==> src/rtl/inst_prefetch_queue_pkg.sv <==
// inst_prefetch_queue_pkg: shared CPU constants and the prefetch queue entry type.
//   INST_SIZE_WORD   - SRAM-like size code for a 4-byte access
//   DEFAULT_RESET_PC - first fetch address after reset
//   q_entry_t        - queued fetch {pc, inst, adel}
package inst_prefetch_queue_pkg;
  localparam logic [1:0] INST_SIZE_WORD = 2'b10;
  localparam logic [31:0] DEFAULT_RESET_PC = 32'hbfc00000;
  typedef struct packed {
    logic [31:0] pc;
    logic [31:0] inst;
    logic adel;
  } q_entry_t;
endpackage

==> src/rtl/prefetch_fifo.sv <==
// prefetch_fifo: DEPTH-entry synchronous FIFO with flush, occupancy count and a head taken straight from storage flops.
//   clk, resetn      - clock, asynchronous active-low reset
//   flush            - empty the FIFO (wins over push/pop)
//   push, din        - write an entry
//   pop              - remove the head (only when count != 0)
//   head             - oldest entry, driven from registers only
//   count            - number of valid entries (0..DEPTH)
module prefetch_fifo
  import inst_prefetch_queue_pkg::*;
#(
  parameter int DEPTH = 4,
  parameter logic [31:0] RESET_PC = DEFAULT_RESET_PC
) (
  input  logic                   clk,
  input  logic                   resetn,
  input  logic                   flush,
  input  logic                   push,
  input  q_entry_t               din,
  input  logic                   pop,
  output q_entry_t               head,
  output logic [$clog2(DEPTH):0] count
);
  localparam int AW = $clog2(DEPTH);
  localparam int CW = AW + 1;
  q_entry_t mem [DEPTH];
  logic [AW-1:0] wp, rp;
  always_ff @(posedge clk or negedge resetn) begin
    if (!resetn) begin
      for (int i = 0; i < DEPTH; i++) mem[i] <= '{pc: RESET_PC, inst: 32'h0, adel: 1'b0};
      wp <= '0;
      rp <= '0;
      count <= '0;
    end else if (flush) begin
      wp <= '0;
      rp <= '0;
      count <= '0;
    end else begin
      if (push) begin
        mem[wp] <= din;
        wp <= wp + 1'b1;
      end
      if (pop) rp <= rp + 1'b1;
      count <= count + CW'(push) - CW'(pop);
    end
  end
  assign head = mem[rp];
endmodule

==> src/rtl/inst_prefetch_queue.sv <==
// inst_prefetch_queue: sequential instruction prefetcher feeding decode from the SRAM-like inst_* port.
//   clk, resetn                  - clock, asynchronous active-low reset
//   redirect_valid, redirect_pc  - flush queue, restart fetch at redirect_pc
//   fetch_valid/pc/inst/adel     - head entry to decode; fetch_ready consumes it
//   inst_req/wr/size/addr/wdata  - request side of the bridge port
//   inst_rdata/addr_ok/data_ok   - bridge handshakes, responses in order
// Optional: INST_PREFETCH_ADEL_EN turns a misaligned redirect into a single
// address-error queue entry and halts fetching until the next redirect.
module inst_prefetch_queue
  import inst_prefetch_queue_pkg::*;
#(
  parameter int DEPTH = 4,
  parameter logic [31:0] RESET_PC = DEFAULT_RESET_PC
) (
  input  logic        clk,
  input  logic        resetn,
  input  logic        redirect_valid,
  input  logic [31:0] redirect_pc,
  output logic        fetch_valid,
  output logic [31:0] fetch_pc,
  output logic [31:0] fetch_inst,
  output logic        fetch_adel,
  input  logic        fetch_ready,
  output logic        inst_req,
  output logic        inst_wr,
  output logic [1:0]  inst_size,
  output logic [31:0] inst_addr,
  output logic [31:0] inst_wdata,
  input  logic [31:0] inst_rdata,
  input  logic        inst_addr_ok,
  input  logic        inst_data_ok
);
  localparam int CW = $clog2(DEPTH) + 1;
  logic run, pending, pend_stale, halt, adel_pend;
  logic acc, held, pop, push_data, adel_push;
  logic [31:0] req_pc, ret_pc, held_pc;
  logic [CW-1:0] inflight, stale, count;
  logic [CW:0] used;
  q_entry_t head, din;
  // Queue slots plus outstanding requests form the credit pool, so a
  // response always finds a free slot.
  assign used = {1'b0, count} + {1'b0, inflight};
  assign inst_req = pending | (run & ~halt & (used < (CW+1)'(DEPTH)));
  assign inst_wr = 1'b0;
  assign inst_size = INST_SIZE_WORD;
  assign inst_addr = req_pc;
  assign inst_wdata = 32'h0;
  assign acc = inst_req & inst_addr_ok;
  assign held = inst_req & ~inst_addr_ok;
  assign pop = fetch_valid & fetch_ready & ~redirect_valid;
  assign push_data = inst_data_ok & ~redirect_valid & (stale == '0);
  // Nothing is outstanding any more, so ret_pc still holds the redirect target.
  assign adel_push = adel_pend & ~redirect_valid & ~pend_stale & (inflight == '0);
  assign din = '{pc: ret_pc, inst: push_data ? inst_rdata : 32'h0, adel: adel_push};
`ifdef INST_PREFETCH_ADEL_EN
  always_ff @(posedge clk or negedge resetn) begin
    if (!resetn) begin
      halt <= 1'b0;
      adel_pend <= 1'b0;
    end else if (redirect_valid) begin
      halt <= redirect_pc[1:0] != 2'b00;
      adel_pend <= redirect_pc[1:0] != 2'b00;
    end else if (adel_push) begin
      adel_pend <= 1'b0;
    end
  end
`else
  assign halt = 1'b0;
  assign adel_pend = 1'b0;
`endif
  always_ff @(posedge clk or negedge resetn) begin
    if (!resetn) begin
      run <= 1'b0;
      pending <= 1'b0;
      pend_stale <= 1'b0;
      req_pc <= RESET_PC;
      ret_pc <= RESET_PC;
      held_pc <= RESET_PC;
      inflight <= '0;
      stale <= '0;
    end else begin
      run <= 1'b1;
      pending <= held;
      inflight <= inflight + CW'(acc) - CW'(inst_data_ok);
      if (redirect_valid) begin
        // Everything outstanding after this cycle belongs to the old stream;
        // a request still held unaccepted is charged when it is accepted.
        ret_pc <= redirect_pc;
        held_pc <= redirect_pc;
        stale <= inflight + CW'(acc) - CW'(inst_data_ok);
        pend_stale <= held;
        if (!held) req_pc <= redirect_pc;
      end else begin
        if (push_data) ret_pc <= ret_pc + 32'd4;
        stale <= stale - CW'(inst_data_ok & (stale != '0)) + CW'(acc & pend_stale);
        if (acc) begin
          req_pc <= pend_stale ? held_pc : req_pc + 32'd4;
          pend_stale <= 1'b0;
        end
      end
    end
  end
  prefetch_fifo #(.DEPTH(DEPTH), .RESET_PC(RESET_PC)) u_fifo (
    .clk(clk),
    .resetn(resetn),
    .flush(redirect_valid),
    .push(push_data | adel_push),
    .din(din),
    .pop(pop),
    .head(head),
    .count(count)
  );
  assign fetch_valid = count != '0;
  assign fetch_pc = head.pc;
  assign fetch_inst = head.inst;
  assign fetch_adel = head.adel;
endmodule

==> config.mk <==
export PLATFORM = asap7
export DESIGN_NAME = inst_prefetch_queue
export DESIGN_NICKNAME = d
export VERILOG_FILES = /design/src/rtl/inst_prefetch_queue_pkg.sv /design/src/rtl/prefetch_fifo.sv /design/src/rtl/inst_prefetch_queue.sv
export SDC_FILE = /design/constraint.sdc
export NUM_CORES = 1
export LEC_CHECK = 0
export ABC_CLOCK_PERIOD_IN_PS = 385
export BUFFER_PORTS_ARGS = -buffer_cell BUFx2_ASAP7_75t_R
export CORE_MARGIN = 1
export CORE_UTILIZATION = 45
export CORNER = BC
export CTS_CLUSTER_DIAMETER = 8
export DETAILED_ROUTE_END_ITERATION = 12
export PLACE_DENSITY_LB_ADDON = 0.25
export SKIP_LAST_GASP = 1
export SYNTH_ARGS = -nofsm -noshare
export SYNTH_HDL_FRONTEND = slang
export SYNTH_SLANG_ARGS = --single-unit
==> constraint.sdc <==
# times in ps, capacitances in fF
create_clock -name clk -period 385 [get_ports clk]
set_clock_uncertainty 5 [all_clocks]
set_input_delay 77 -clock clk [delete_from_list [all_inputs] [get_ports clk]]
set_output_delay 77 -clock clk [all_outputs]
set_load 1 [all_outputs]
Word-level counts from Yosys, hierarchy flattened
Index checks and enable logic that the tools add are counted.
{ "totals": {"elab_cells": 83, "reg_bits": 372} }
{ "op_classes": {"n_eq_ne": 1, "add_sub_neg": 11, "order_cmp": 4, "n_reduce_logical": 9, "muxes": 21, "bitwise_logic": 14} }
{ "op_table": {"columns": ["op", "count"], "rows": [
  ["$bwmux W260", 1],
  ["$mux W32", 7],
  ["$mux W65", 3],
  ["$bmux W65 S2", 1],
  ["$demux W65 S2", 1],
  ["$add A32 B3 Y32 const B", 2],
  ["$add A3 B1 Y3", 3],
  ["$and A1 B1 Y1", 9],
  ["$sub A3 B1 Y3", 3],
  ["$mux W2", 4],
  ["$ge A3 B3 Y1 const B", 2],
  ["$mux W3", 2],
  ["$not A2 Y3", 2],
  ["$reduce_bool A2 Y1", 3],
  ["$reduce_bool A3 Y1", 2],
  ["$add A2 B1 Y2 const B", 2],
  ["$add A3 B3 Y4", 1],
  ["$lt A4 B3 Y1 const B", 1],
  ["$reduce_and A2 Y1", 2],
  ["$logic_not A3 Y1", 1],
  ["$lt A3 B1 Y1 const B", 1],
  ["$mux W1", 2],
  ["$ne A2 B2 Y1 const B", 1],
  ["$not A1 Y1", 2],
  ["other kinds (2)", 2]
]} }

Logic depth before layout (Yosys ltp)
Gate-level depths: netlist of the first run.
{ "depth": {"ltp_word": 8, "ltp_mapped": 10, "depth_no_buf": 10} }

By module
Synthesis of the first run repeated with hierarchy kept, for this count alone.
{ "unflattened": {"hier_cells": 2292, "hier_area_um2": 313.018} }
{ "modules_own_cells": {"columns": ["mod", "n_inst", "seq_area_each_um2", "cells_per_inst", "area_per_inst_um2"], "rows": [
  ["prefetch_fifo", 1, 101.214, 1590, 217.096],
  ["inst_prefetch_queue", 1, 39.803, 702, 95.922]
]} }

Worst setup path before layout of the first run
Ideal clock, no wire load.
{ "synth_timing": {"path_kind": "input to register", "start": "input redirect_valid", "end": "register u_fifo.count[2]", "t_arrival_ps": 274.5, "setup_ps": 14.6, "cell_stages": 9, "setup_slack_ps": 90.9, "path_cell_list": "BUFx2 -> INVx1 -> BUFx2 -> BUFx2 -> AND3x1 -> FAx1 -> XOR2x2 -> XNOR2x2 -> AND2x2"} }
{ "synth_between": {"elab_chain_len": 6, "word_cells_on_any_way": 7, "classes_between": "add/sub: 2; mux: 1; bitwise: 4"} }
{ "synth_lines": {"columns": ["element", "line_no", "text"], "rows": [
  ["start: declaration", "inst_prefetch_queue.sv:17", "input logic redirect_valid,"],
  ["$not A1 Y1 (no line)", null, null],
  ["$and A1 B1 Y1 (2 in a row)", "inst_prefetch_queue.sv:51", "assign push_data = inst_data_ok & ~redirect_valid & (stale == '0);"],
  ["$add A3 B1 Y3", "prefetch_fifo.sv:43", "count <= count + CW'(push) - CW'(pop);"],
  ["$sub A3 B1 Y3", "prefetch_fifo.sv:43", null],
  ["$mux W3 *", "prefetch_fifo.sv:33", "end else if (flush) begin"],
  ["end signal: assignment", "prefetch_fifo.sv:43", null],
  ["end: declaration", "prefetch_fifo.sv:21", "output logic [$clog2(DEPTH):0] count"]
]} }
Every way passes the cells marked *; elsewhere a longest branch is shown, timed or not.
A chain may end at the register's enable or synchronous reset.

Worst setup path in the final report of the first run
{ "layout_timing": {"start": "register u_fifo.rp[1]", "end": "output fetch_inst[23]"} }
{ "layout_between": {"elab_chain_len": 4} }
{ "layout_lines": {"columns": ["element", "line_no", "text"], "rows": [
  ["start: declaration", "prefetch_fifo.sv:26", "logic [AW-1:0] wp, rp;"],
  ["start signal: assignment", "prefetch_fifo.sv:42", "if (pop) rp <= rp + 1'b1;"],
  ["$not A2 Y3 (not written as such)", "prefetch_fifo.sv:46", "assign head = mem[rp];"],
  ["$bmux W65 S2", "prefetch_fifo.sv:46", null],
  ["$mux W65 (not written as such) (2 in a row)", "prefetch_fifo.sv:46", null],
  ["end: declaration", "inst_prefetch_queue.sv:21", "output logic [31:0] fetch_inst,"]
]} }
No other way between the ends. The select of a mux whose other input is x is not followed.

==> summary.md, run 1 <==
| Metric | Value |
|---|---|
| Status | `complete, no violations` |
| Final Max Slew Viols | `0` |
| Min Tclk post-route | `370 ps` |
| Global route overflow | `0` |
| Drc violations | `0` |
| Sequential power share | `35.2%` |
| Max cap viols | `0` |
| CP arrival | `around 290 ps` |
| Max incr delay on CP | `roughly 52 ps` |
| Htree depth | `1` |
| Rows | `93` |
| Period utilization | `between 90% and 100%` |
| Pre-CTS setup slack | `88.2 ps` |
| Top-level port count | `between 200 and 250` |
| Die Area | `743 um2` |
| Synth Area per Inst | `0.142 um2` |
| Worst hold-check path type | `in -> reg` |
| Tightest Pin Transition | `roughly 210 ps` |
| Final hold violation count | `0` |
| Final Wtd Congestion | `roughly 0.56` |
| CTS max path bufs | `3` |
| Maximum VDD drop | `~0.0068 V` |
| Pre-antenna DRT Iters | `4` |
| Synth top area share | `roughly half` |
| Worst skew pair latency | `79 ps` |
| Yosys warns | `1` |
| Final std cells w/o fill | `2720` |
| First-pass GRT wire length | `9.52 mm` |
| Antenna diodes | `0` |
| Largest cells by area after synthesis | `DFFASRHQNx1 49%, AO21x1 9.3%, NAND2x1 5.1%` |
| Worst Path Required | `a little over 300 ps` |
| Net count, final | `around 2500` |
| Final core utilization | `52.1%` |
| P_int | `~3.8 mW` |
| Register area share after synthesis | `between 40% and 50%` |
| HPWL after DPL | `4.03 mm` |
| Final WL | `roughly 6.1 mm` |
| Largest net degree at the start of global routing | `roughly 150` |
| Die width | `27.2 um` |
| CP Capture Type | `primary output` |
| CTS sink count | `roughly 370` |
| Setup bufs post-CTS | `0` |
| Largest delay share family, worst path | `buffers and inverters` |
| IO buf count | `roughly 170` |
| Crit-path slowest cell | `DFFASRHQNx1` |
| Multi-input gate area | `125 um2` |
| Core Area | `between 600 and 700 um2` |
| Register bit total from synthesis | `368` |
| Clock buffer count from CTS | `31` |
| Reg clk slew, reported paths | `12 ps` |
| Largest area contributor in the netlist | `DFFASRHQNx1` |
| Switch share | `a little over a third` |
| Filler instances | `3266` |
| Power share of the combinational group | `between 30% and 40%` |
| Finish-stage setup viols | `0` |
| Syn Inst Count | `about 2000` |
| DIE HEIGHT | `around 27 um` |
| Drt via density | `7.25` |
| Setup TNS Final | `0 ps` |
| Most used DFF post-synth | `DFFASRHQNx1` |
| Crit path cell chain | `BUFx6f -> BUFx6f -> OA211x2 -> AO21x1 -> BUFx2` |
| Antenna-violating nets left | `0` |
| Crit Path Category | `reg -> out` |
| Gr usage total | `around 10%` |
| DR WL/cell | `2.24 um` |
| RSZ-0062 raised after global routing | `false` |
| Cell variety after synth | `slightly above 40` |
| CP Max Fanout | `38` |
| Syn-to-layout area delta | `15.0%` |
| Clock power share | `about a quarter` |
| TritonCTS clock tree | `done` |
| Vias post-DR | `19700` |
| P_sw | `between 2 and 2.5 mW` |
| Slack of the critical path | `between 10 and 15 ps` |
| Iteration-0 DRC Markers | `slightly above 500` |
| Bufs and invs on worst path | `3` |
| Sequential cell area | `140 um2` |
| Layout cell share with drive strength beyond 1 | `a little over a quarter` |
| Most used cell along the critical path | `BUFx6f` |
| Number of global-route vias before repair | `roughly 18000` |
| Share of flip-flops with an asynchronous set or reset | `100%` |
| Relative slew slack | `a little over a third` |
| Clk root buf | `BUFx8` |
| Placed cell count | `~2700` |
| Fmax achieved | `2700 MHz` |
| Leak | `approximately 170 nW` |
| Pwr/cell area | `17800 nW/um2` |
| Nature of the critical path startpoint | `flip-flop` |
| Cell Area, Synth | `between 200 and 300 um2` |
| Initial Util | `45.3%` |
per-layer routing:
layer / wire length, um / vias to the layer above / GRT usage (%)
M4: 632 / 147 / 1.81
M2: 2390 / 11300 / 25.4
M6: 0 / 0 / 0
M3: 2900 / 1239 / 19.2
M1: - / 7054 / -
M5: 162 / 0 / 1.59
M7: 0 / - / 0
metrics by stage:
step                      hold WS [ps]  power [mW]  instance area (um2)
after floorplan                   30.1        3.86                  305
after global placement            32.2        4.40                  313
after detailed placement          32.3        4.41                  313
after CTS                         1.97        5.90                  329
after global routing              3.90        6.08                  330
final                             7.59        5.88                  330
power by group through the flow:
stage | combinational, mW | sequential [mW] | clock [mW]
3_5_place_dp | 2.32 | 2.10 | 0
3_3_place_gp | 2.30 | 2.09 | 0
6_report | 2.32 | 2.07 | 1.49
2_1_floorplan | 1.84 | 2.01 | 0
4_1_cts | 2.33 | 2.07 | 1.51
5_1_grt | 2.44 | 2.09 | 1.55
Yosys cell counts, types with 2 or more instances:
| cell | instances |
|---|---|
| DFFASRHQNx1 | 368 |
| BUFx2 | 200 |
| OR5x1 | 13 |
| OAI22x1 | 6 |
| XOR2x2 | 11 |
| AO21x1 | 305 |
| OR3x4 | 3 |
| AO221x1 | 2 |
| OA211x2 | 83 |
| OAI21x1 | 60 |
| OR2x2 | 21 |
| BUFx3 | 2 |
| INVx1 | 176 |
| NOR2x1 | 153 |
| OR4x2 | 2 |
| OR4x1 | 15 |
| AOI22x1 | 2 |
| AO22x1 | 3 |
| FAx1 | 3 |
| AOI211x1 | 3 |
| OR3x1 | 40 |
| NAND2x1 | 168 |
| XNOR2x2 | 31 |
| AND3x1 | 24 |
| OA21x2 | 83 |
| AND2x2 | 150 |
| XNOR2x1 | 2 |
| AND4x1 | 2 |
| AOI21x1 | 77 |
area by class of cell:
class / count / area share (%)
Sequential cell: 368 / 42.3
Tie cell: 405 / 5.37
Timing Repair Buffer: 209 / 5.29
Clock inverter: 27 / 1.97
Tap cell: 233 / 2.06
Inverter: 177 / 2.35
Clock buffer: 31 / 2.88
Multi-Input combinational cell: 1270 / 37.8
worst paths after layout:
kind | depth (start not counted) | slack (ps) | start | end
setup / recovery | 5 | 15 | u_fifo.rp[1] | fetch_inst[23]
hold / removal | 3 | 8 | redirect_pc[24] | held_pc[24]
setup reg to reg | 6 | 80 | inst_addr[5] | inst_addr[25]
hold reg to reg | 1 | 32 | held_pc[2] | held_pc[2]
max in group asynchronous | 4 | 164 | resetn | held_pc[1]
min in group asynchronous | 2 | 12 | resetn | u_fifo.mem[200]
cells by family after synthesis:
group                      synth area share [%]
AOI/OAI and AO/OA                          22.2
other                                    0.0305
adders and majority gates                 0.213
xor gates and xnor gates                   2.47
and+or+nand+nor                            18.5
buffers and inverters                      7.90
DFF                                        48.6
placed cells by master, fill, tap and decap left out, drive strengths merged, types with 13 or more instances in the layout:
cell | netlist | routed
INV | 177 | 189
AND2 | 150 | 150
AND3 | 24 | 24
AO21 | 305 | 305
NAND2 | 168 | 168
OA21 | 83 | 83
OA211 | 83 | 83
XNOR2 | 33 | 33
OAI21 | 60 | 60
NOR2 | 153 | 153
OR5 | 13 | 13
TIELO | 1 | 35
BUF | 203 | 240
DFFASRHQN | 368 | 368
OR3 | 44 | 44
AOI21 | 77 | 77
TIEHI | 1 | 370
OR4 | 17 | 17
CKINVDC | 0 | 15
OR2 | 22 | 22
tightest hold or removal path, delay by kind of cell:
kind | cells | cell delay, ps
and+or+nand+nor | 1 | 9
AOI/OAI and AO/OA | 1 | 6
buffers and inverters | 1 | 11
state kept, by name, indices dropped and copies added, names as in the netlist:
register,flops
u_fifo.count,3
inflight,3
run,1
u_fifo.wp,2
u_fifo.mem,256
stale,3
inst_addr,32
pend_stale,1
pending,1
held_pc,32
ret_pc,32
u_fifo.rp,2
timing repair:
item                                   in CTS  in global routing
resized for setup                           0                  1
setup endpoints to repair                   0                 10
hold buffers                                1                  1
endpoints found under the hold margin       1                  1
No activity file was read; power rests on OpenSTA's default activity.
==> run 2: changes to the inputs <==
--- a/config.mk
+++ b/config.mk
@@ -7,6 +7,7 @@
 export LEC_CHECK = 0
 export ABC_CLOCK_PERIOD_IN_PS = 385
 export BUFFER_PORTS_ARGS = -buffer_cell BUFx2_ASAP7_75t_R
+export CORE_ASPECT_RATIO = 0.5
 export CORE_MARGIN = 1
 export CORE_UTILIZATION = 45
 export CORNER = BC
@@ -16,4 +17,6 @@
 export SKIP_LAST_GASP = 1
 export SYNTH_ARGS = -nofsm -noshare
 export SYNTH_HDL_FRONTEND = slang
+export SYNTH_HIERARCHICAL = 1
+export SYNTH_MINIMUM_KEEP_SIZE = 0
 export SYNTH_SLANG_ARGS = --single-unit
==> constraint.sdc (replaced) <==
# times in ps, capacitances in fF
create_clock -name clk -period 385 [get_ports clk]
set_clock_uncertainty 5 [all_clocks]
set_input_delay 38.5 -clock clk [delete_from_list [all_inputs] [get_ports clk]]
set_output_delay 38.5 -clock clk [all_outputs]
set_load 1 [all_outputs]
==> run 2 against run 1 <==
The flow now finishes with violations (slew limit, setup timing). Sequential power shrank 30%. Core utilization shrank 0.91 points. Critical endpoint is now u_fifo/mem[35]. Non-clock buffer count grew 122. Global-route usage grew 1.4 points.
==> summary.md, run 2 <==
| Metric | Value |
|---|---|
| Top-level port count | `204 (unchanged)` |
| RSZ-0062 raised after global routing | `false (unchanged)` |
| Nature of the critical path startpoint | `flip-flop (unchanged)` |
| Sequential power share | `34.3% (was 35.2%)` |
| Min Tclk post-route | `392 ps (was 370 ps)` |
| Die width | `39.3 um (was 27.2 um)` |
| Power share of the combinational group | `38.8% (was 39.4%)` |
| Core Area | `684 um2 (was 633 um2)` |
| Global route overflow | `0 (unchanged)` |
| Most frequent cells in the layout | `374 x TIEHIx1, 372 x DFFASRHQNx1, 338 x INVx1 (was 370 x TIEHIx1, 368 x DFFASRHQNx1, 305 x AO21x1)` |
| Crit path cell chain | `BUFx6f -> OR5x1 -> OA21x2 (was BUFx6f -> BUFx6f -> OA211x2 -> AO21x1 -> BUFx2)` |
| Worst hold-check path type | `in -> reg (unchanged)` |
| Worst skew pair latency | `73 ps (was 79 ps)` |
| Syn-to-layout area delta | `11.9% (was 15.0%)` |
| Largest area contributor in the netlist | `DFFASRHQNx1 (unchanged)` |
| CTS max path bufs | `3 (unchanged)` |
| DIE HEIGHT | `20.6 um (was 27.2 um)` |
| Max cap viols | `0 (unchanged)` |
| Worst Path Required | `446 ps (was 303 ps)` |
| CP Max Fanout | `198 (was 38)` |
| Synth Area per Inst | `0.137 um2 (was 0.142 um2)` |
| Pre-CTS setup slack | `77.6 ps (was 88.2 ps)` |
| Cell count of the worst reg-to-reg path | `3 (was 6)` |
| Bufs and invs on worst path | `1 (was 3)` |
| Finish-stage setup viols | `9 (was 0)` |
| Drc violations | `0 (unchanged)` |
| Final Max Slew Viols | `160 (was 0)` |
| Largest register FFs | `260 (was 256)` |
| Reg clk slew, reported paths | `15 ps (was 12 ps)` |
| Largest net degree at the start of global routing | `199 (was 149)` |
| Tightest Pin Transition | `606 ps (was 209 ps)` |
| Iteration-0 DRC Markers | `728 (was 506)` |
| Fmax achieved | `2550 MHz (was 2700 MHz)` |
| Slack of the critical path | `-7.13 ps (was 14.7 ps)` |
| Largest cells by area after synthesis | `DFFASRHQNx1 45%, AO21x1 7.9%, AND5x1 7.3% (was DFFASRHQNx1 49%, AO21x1 9.3%, NAND2x1 5.1%)` |
| Period utilization | `102% (was 96.2%)` |
| Status | `finished with violations (was complete, no violations)` |
| DR WL/cell | `2.60 um (was 2.24 um)` |
| Register area share after synthesis | `45.1% (was 48.6%)` |
| Number of global-route vias before repair | `21700 (was 17700)` |
| HPWL after DPL | `4.53 mm (was 4.03 mm)` |
| Crit Path Category | `reg -> reg (was reg -> out)` |
| Post-CTS Resized | `0 (unchanged)` |
| Syn Inst Count | `2292 (was 2020)` |
| Switch share | `38.2% (was 35.3%)` |
| Clock buffer count from CTS | `21 (was 31)` |
| Setup bufs post-CTS | `0 (unchanged)` |
| Gr usage total | `11.1% (was 9.75%)` |
| Antenna diodes | `0 (unchanged)` |
| Drt via density | `8.17 (was 7.25)` |
| Most numerous cell in the Yosys netlist | `DFFASRHQNx1 (unchanged)` |
| CP Capture Type | `flip-flop (was primary output)` |
| Largest delay share family, worst path | `simple AND/OR/NAND/NOR gates (was buffers and inverters)` |
| Top cell types by occurrence after synthesis | `372 x DFFASRHQNx1, 340 x INVx1, 282 x AO21x1 (was 368 x DFFASRHQNx1, 305 x AO21x1, 200 x BUFx2)` |
| Final hold violation count | `0 (unchanged)` |
| Die Area | `811 um2 (was 743 um2)` |
| Vias post-DR | `24300 (was 19700)` |
| Maximum VDD drop | `0.00408 V (was 0.00675 V)` |
| Cell Area, Synth | `313 um2 (was 287 um2)` |
| Placed cell count | `2826 (was 2659)` |
| Pre-antenna DRT Iters | `5 (was 4)` |
| Most used DFF post-synth | `DFFASRHQNx1 (unchanged)` |
| Net count, final | `2863 (was 2535)` |
| Largest Register | `u_fifo/mem (was u_fifo.mem)` |
| Layout cell share with drive strength beyond 1 | `25.4% (was 26.6%)` |
| Leak | `175 nW (was 171 nW)` |
| Hold Path Stages | `4 (was 3)` |
| Htree depth | `1 (unchanged)` |
| Cell variety after synth | `41 (unchanged)` |
| Register bit total from synthesis | `372 (was 368)` |
| Failing checks | `slew limit, setup timing` |
| Crit-path slowest cell | `OR5x1 (was DFFASRHQNx1)` |
| Stages on the worst setup path | `3 (was 5)` |
| CTS Hold Bufs | `110 (was 1)` |
| Clock power share | `26.9% (was 25.4%)` |
| Rows | `68 (was 93)` |
| Most common cell after layout, fill and taps aside | `TIEHIx1 (unchanged)` |
| TritonCTS clock tree | `done (unchanged)` |
| Yosys warns | `33 (was 1)` |
| Max incr delay on CP | `96 ps (was 52 ps)` |
| IO buf count | `168 (was 167)` |
| Antenna-violating nets left | `0 (unchanged)` |
| Final Wtd Congestion | `0.549 (was 0.558)` |
| P_int | `2.61 mW (was 3.80 mW)` |
| CP arrival | `453 ps (was 288 ps)` |
| Initial Util | `45.8% (was 45.3%)` |
| Relative slew slack | `-89.5% (was 34.8%)` |
| Clk root buf | `BUFx8 (unchanged)` |
| P_sw | `1.61 mW (was 2.08 mW)` |
| Share of flip-flops with an asynchronous set or reset | `100% (unchanged)` |
| Synth top area share | `45.1% (was 48.6%)` |
| Pwr/cell area | `12000 nW/um2 (was 17800 nW/um2)` |
| Final WL | `7.74 mm (was 6.09 mm)` |
| CTS sink count | `372 (was 368)` |
| First-pass GRT wire length | `11.8 mm (was 9.52 mm)` |
| Final std cells w/o fill | `2974 (was 2720)` |
run 2: cell count changes in the layout (fill, tap and decap cells not counted), moves of 11 or more:
cell,before,now
OR4x1,15,26
AND2x2,150,28
AO21x2,0,81
NAND2x1,167,104
OR5x1,13,74
NOR2x1,153,89
BUFx2,167,279
INVx1,176,338
AND3x1,20,49
AO21x1,305,282
AOI21x1,77,18
AND5x1,1,195
run 2: path summary, 6_finish.rpt:
kind | start | end | slack (ps)
min in group asynchronous | resetn | u_fifo/wp[0] | 8
max | u_fifo/wp[0] | u_fifo/mem[35] | -7
min | redirect_pc[16] | ret_pc[16] | 4
max reg2reg | u_fifo/wp[0] | u_fifo/mem[35] | -7
min reg2reg | held_pc[1] | held_pc[1] | 32
max in group asynchronous | resetn | inst_addr[31] | 251
run 2: layout make-up:
type                            instances  area (um2)
Clock buffer                           28        7.48
Clock inverter                          8        1.87
Fill cell                            3722         334
Inverter                              343        15.1
Multi-Input combinational cell       1309         136
Sequential cell                       372         141
Tap cell                              171        4.99
Tie cell                              412        18.0
Timing Repair Buffer                  331        26.2
run 2: through the flow:
stage / hold WS, ps / utilization, % / instance area [um2] / setup TNS, ps / power (mW)
2_1_floorplan: 7.71 / - / 331 / 0 / 2.73
3_3_place_gp: 31.6 / 48.6 / 333 / 0 / 3.07
3_5_place_dp: 32.0 / 48.6 / 333 / 0 / 3.08
4_1_cts: 0.136 / 51.2 / 350 / 0 / 4.22
5_1_grt: 0.358 / 51.2 / 350 / 0 / 4.35
6_report: 4.00 / 51.2 / 350 / -46.8 / 4.22
run 2: cell families (layout without fill, tap and decap cells):
family	count (synthesis)	in the layout	share of synthesized area [%]
AO/OA/AOI/OAI	644	644	20.9
AND/OR/NAND/NOR	621	621	20.1
buffers and inverters	608	710	11.6
flip-flops	372	372	45.1
XOR/XNOR	41	41	2.10
adder cells (fa/ha/maj)	3	3	0.196
other	3	412	0.0419
run 2: routing by layer:
metal,GRT usage [%],vias up,wire length [um]
M1,-,8575,-
M6,0,0,0
M2,28.4,13600,2890
M4,2.10,200,914
M5,1.67,0,179
M7,0,-,0
M3,22.4,1870,3760
run 2: power by group through the flow:
| stage | clock network (mW) | registers, mW | logic (mW) |
|---|---|---|---|
| global route | 1.18 | 1.46 | 1.72 |
| detailed placement | 0 | 1.47 | 1.60 |
| CTS | 1.14 | 1.45 | 1.64 |
| finish | 1.14 | 1.45 | 1.64 |
| floorplan | 0 | 1.44 | 1.30 |
| global placement | 0 | 1.47 | 1.60 |
run 2: worst min-delay path, stage by stage:
cell and delay (ps):
BUFx2 10, BUFx2 12, BUFx2 14, AO22x1 15
==> run 3: changes to the inputs <==
--- a/config.mk
+++ b/config.mk
@@ -7,13 +7,14 @@
 export LEC_CHECK = 0
 export ABC_CLOCK_PERIOD_IN_PS = 385
 export BUFFER_PORTS_ARGS = -buffer_cell BUFx2_ASAP7_75t_R
-export CORE_ASPECT_RATIO = 0.5
+export CORE_ASPECT_RATIO = 0.9
 export CORE_MARGIN = 1
 export CORE_UTILIZATION = 45
 export CORNER = BC
 export CTS_CLUSTER_DIAMETER = 8
 export DETAILED_ROUTE_END_ITERATION = 12
 export PLACE_DENSITY_LB_ADDON = 0.25
+export RECOVER_POWER = 50
 export SKIP_LAST_GASP = 1
 export SYNTH_ARGS = -nofsm -noshare
 export SYNTH_HDL_FRONTEND = slang
==> run 3 against run 2 <==
Power rose by 8.9%. Worst hold slack got worse by 0.41 ps. The run ends with capacitance limit, slew limit unresolved. Sequential share of layout area fell by 0.94 points. Critical path type is now reg -> out. Maximum frequency rose by 7.4%.
==> summary.md, run 3 (synthesis results as in run 2) <==
| Metric | Value |
|---|---|
| Drt via density | `8.06 (was 8.17)` |
| HPWL after DPL | `4.70 mm (was 4.53 mm)` |
| Syn-to-layout area delta | `14.6% (was 11.9%)` |
| Antenna-violating nets left | `0 (unchanged)` |
| Crit path cell chain | `BUFx24 -> NAND2x1 -> OA211x2 -> AO21x1 -> BUFx2 (was BUFx6f -> OR5x1 -> OA21x2)` |
| Final Cell Area | `359 um2 (was 350 um2)` |
| Post-CTS Resized | `0 (unchanged)` |
| CP Capture Type | `primary output (was flip-flop)` |
| Htree depth | `1 (unchanged)` |
| First-pass GRT wire length | `12.1 mm (was 11.8 mm)` |
| M2 wire length | `2.87 mm (was 2.89 mm)` |
| Clock buffer count from CTS | `31 (was 21)` |
| Status | `finished with violations (unchanged)` |
| Setup TNS Final | `0 ps (was -46.8 ps)` |
| Largest Register | `u_fifo/mem (unchanged)` |
| Die width | `29.8 um (was 39.3 um)` |
| CTS max path bufs | `3 (unchanged)` |
| Final Wtd Congestion | `0.555 (was 0.549)` |
| Most frequent cells in the layout | `374 x TIEHIx1, 372 x DFFASRHQNx1, 339 x INVx1 (was 374 x TIEHIx1, 372 x DFFASRHQNx1, 338 x INVx1)` |
| Final WL | `7.94 mm (was 7.74 mm)` |
| CP Max Fanout | `73 (was 198)` |
| CP arrival | `321 ps (was 453 ps)` |
| Period utilization | `94.8% (was 102%)` |
| DP Area | `334 um2 (was 333 um2)` |
| Largest delay share family, worst path | `flip-flops (was simple AND/OR/NAND/NOR gates)` |
| Largest net degree at the start of global routing | `178 (was 199)` |
| Clk root buf | `BUFx8 (unchanged)` |
| CTS sink count | `372 (unchanged)` |
| Final Max Slew Viols | `134 (was 160)` |
| Net count, final | `2886 (was 2863)` |
| Vias post-DR | `24700 (was 24300)` |
| Reg clk slew, reported paths | `14 ps (was 15 ps)` |
| Max incr delay on CP | `87 ps (was 96 ps)` |
| TritonCTS clock tree | `done (unchanged)` |
| Finish-stage setup viols | `0 (was 9)` |
| RSZ-0062 raised after global routing | `false (unchanged)` |
| Nature of the critical path startpoint | `flip-flop (unchanged)` |
| Crit Path Category | `reg -> out (was reg -> reg)` |
| Core Area | `689 um2 (was 684 um2)` |
| Drc violations | `0 (unchanged)` |
| Leak | `179 nW (was 175 nW)` |
| Gr usage total | `11.5% (was 11.1%)` |
| Largest register FFs | `260 (unchanged)` |
| Worst skew pair latency | `78 ps (was 73 ps)` |
| Most common cell after layout, fill and taps aside | `TIEHIx1 (unchanged)` |
| Bufs and invs on worst path | `2 (was 1)` |
| Fmax achieved | `2740 MHz (was 2550 MHz)` |
| IO buf count | `168 (unchanged)` |
| Final std cells w/o fill | `3068 (was 2974)` |
| Layout cell share with drive strength beyond 1 | `26.2% (was 25.4%)` |
| Pre-antenna DRT Iters | `6 (was 5)` |
| Placed cell count | `2884 (was 2826)` |
| Pwr/cell area | `12800 nW/um2 (was 12000 nW/um2)` |
| Relative slew slack | `-21.5% (was -89.5%)` |
| Worst Path Required | `342 ps (was 446 ps)` |
| Initial Util | `45.4% (was 45.8%)` |
| Rows | `92 (was 68)` |
| M4 WL post-DR | `898 um (was 914 um)` |
| Number of global-route vias before repair | `22400 (was 21700)` |
| Tightest Pin Transition | `389 ps (was 606 ps)` |
| Top-level port count | `204 (unchanged)` |
| Crit-path slowest cell | `DFFASRHQNx1 (was OR5x1)` |
| Iteration-0 DRC Markers | `679 (was 728)` |
| DR WL/cell | `2.59 um (was 2.60 um)` |
| Final hold violation count | `0 (unchanged)` |
| Die Area | `805 um2 (was 811 um2)` |
| M3 WL | `3.92 mm (was 3.76 mm)` |
| Failing checks | `capacitance limit, slew limit (was slew limit, setup timing)` |
| Setup bufs post-CTS | `0 (unchanged)` |
| Global route overflow | `0 (unchanged)` |
| Maximum VDD drop | `0.00575 V (was 0.00408 V)` |
| Worst hold-check path type | `in -> reg (unchanged)` |
| DIE HEIGHT | `27.0 um (was 20.6 um)` |
| Antenna diodes | `0 (unchanged)` |
| Min Tclk post-route | `365 ps (was 392 ps)` |
| Max cap viols | `1 (was 0)` |
## run 3: metrics by stage
| stage | total power, mW | worst slack, ps | util [%] | hold WS, ps |
|---|---|---|---|---|
| floorplan | 2.73 | 76.7 | - | 7.71 |
| global placement | 3.07 | 57.3 | 48.5 | 31.7 |
| detailed placement | 3.09 | 52.7 | 48.5 | 32.1 |
| CTS | 4.59 | 44.3 | 52.1 | 0.142 |
| global route | 4.73 | 18.1 | 52.0 | 0.263 |
| finish | 4.60 | 20.0 | 52.0 | 3.59 |
## run 3: worst paths after layout
| kind | endpoint | start | cells past startpoint | slack, ps |
|---|---|---|---|---|
| max reg2reg | stale[2] | u_fifo/count[1] | 11 | 60 |
| min reg2reg | held_pc[22] | held_pc[22] | 1 | 32 |
| max in group asynchronous | u_fifo/mem[9] | resetn | 4 | 193 |
| max | fetch_pc[13] | u_fifo/rp[0] | 5 | 20 |
| min in group asynchronous | inst_addr[0] | resetn | 4 | 25 |
| min | u_fifo/mem[132] | inst_rdata[1] | 4 | 4 |
## run 3: worst register-to-register path, stage delays in order, from the launching register on
cell and delay, ps:
DFFASRHQNx1 54, INVx1 23, AO22x1 25, AOI221x1 39, AND2x2 35, XNOR2x2 22
NOR2x1 10, FAx1 21, XNOR2x2 30, XNOR2x2 20, AND2x2 14, AO21x1 12
## run 3: per-layer routing
layer / part of all wire (%) / GRT usage (%)
M7: 0 / 0
M6: 0.063 / 0
M5: 3.0 / 2.21
M4: 11 / 2.23
M3: 49 / 23.7
M2: 36 / 27.9
## run 3: area by class of cell
type | count | area [um2]
Clock buffer | 31 | 9.51
Clock inverter | 26 | 6.23
Fill cell | 3499 | 331
Inverter | 343 | 15.1
Tap cell | 231 | 6.74
Tie cell | 412 | 18.0
Sequential cell | 372 | 141
Timing Repair Buffer | 344 | 26.5
Multi-Input combinational cell | 1309 | 136
## run 3: where the power goes
group / switching [mW] / internal, mW / total (mW) / leakage, nW
registers: 0.178 / 1.28 / 1.46 / 39.3
logic: 0.891 / 0.765 / 1.66 / 127
clock network: 0.709 / 0.774 / 1.48 / 12.3
## run 3: timing repair
action | 4_1_cts | 5_1_grt
hold buffers | 127 | 0
setup endpoints to repair | 0 | 0
endpoints found under the hold margin | 176 | 0
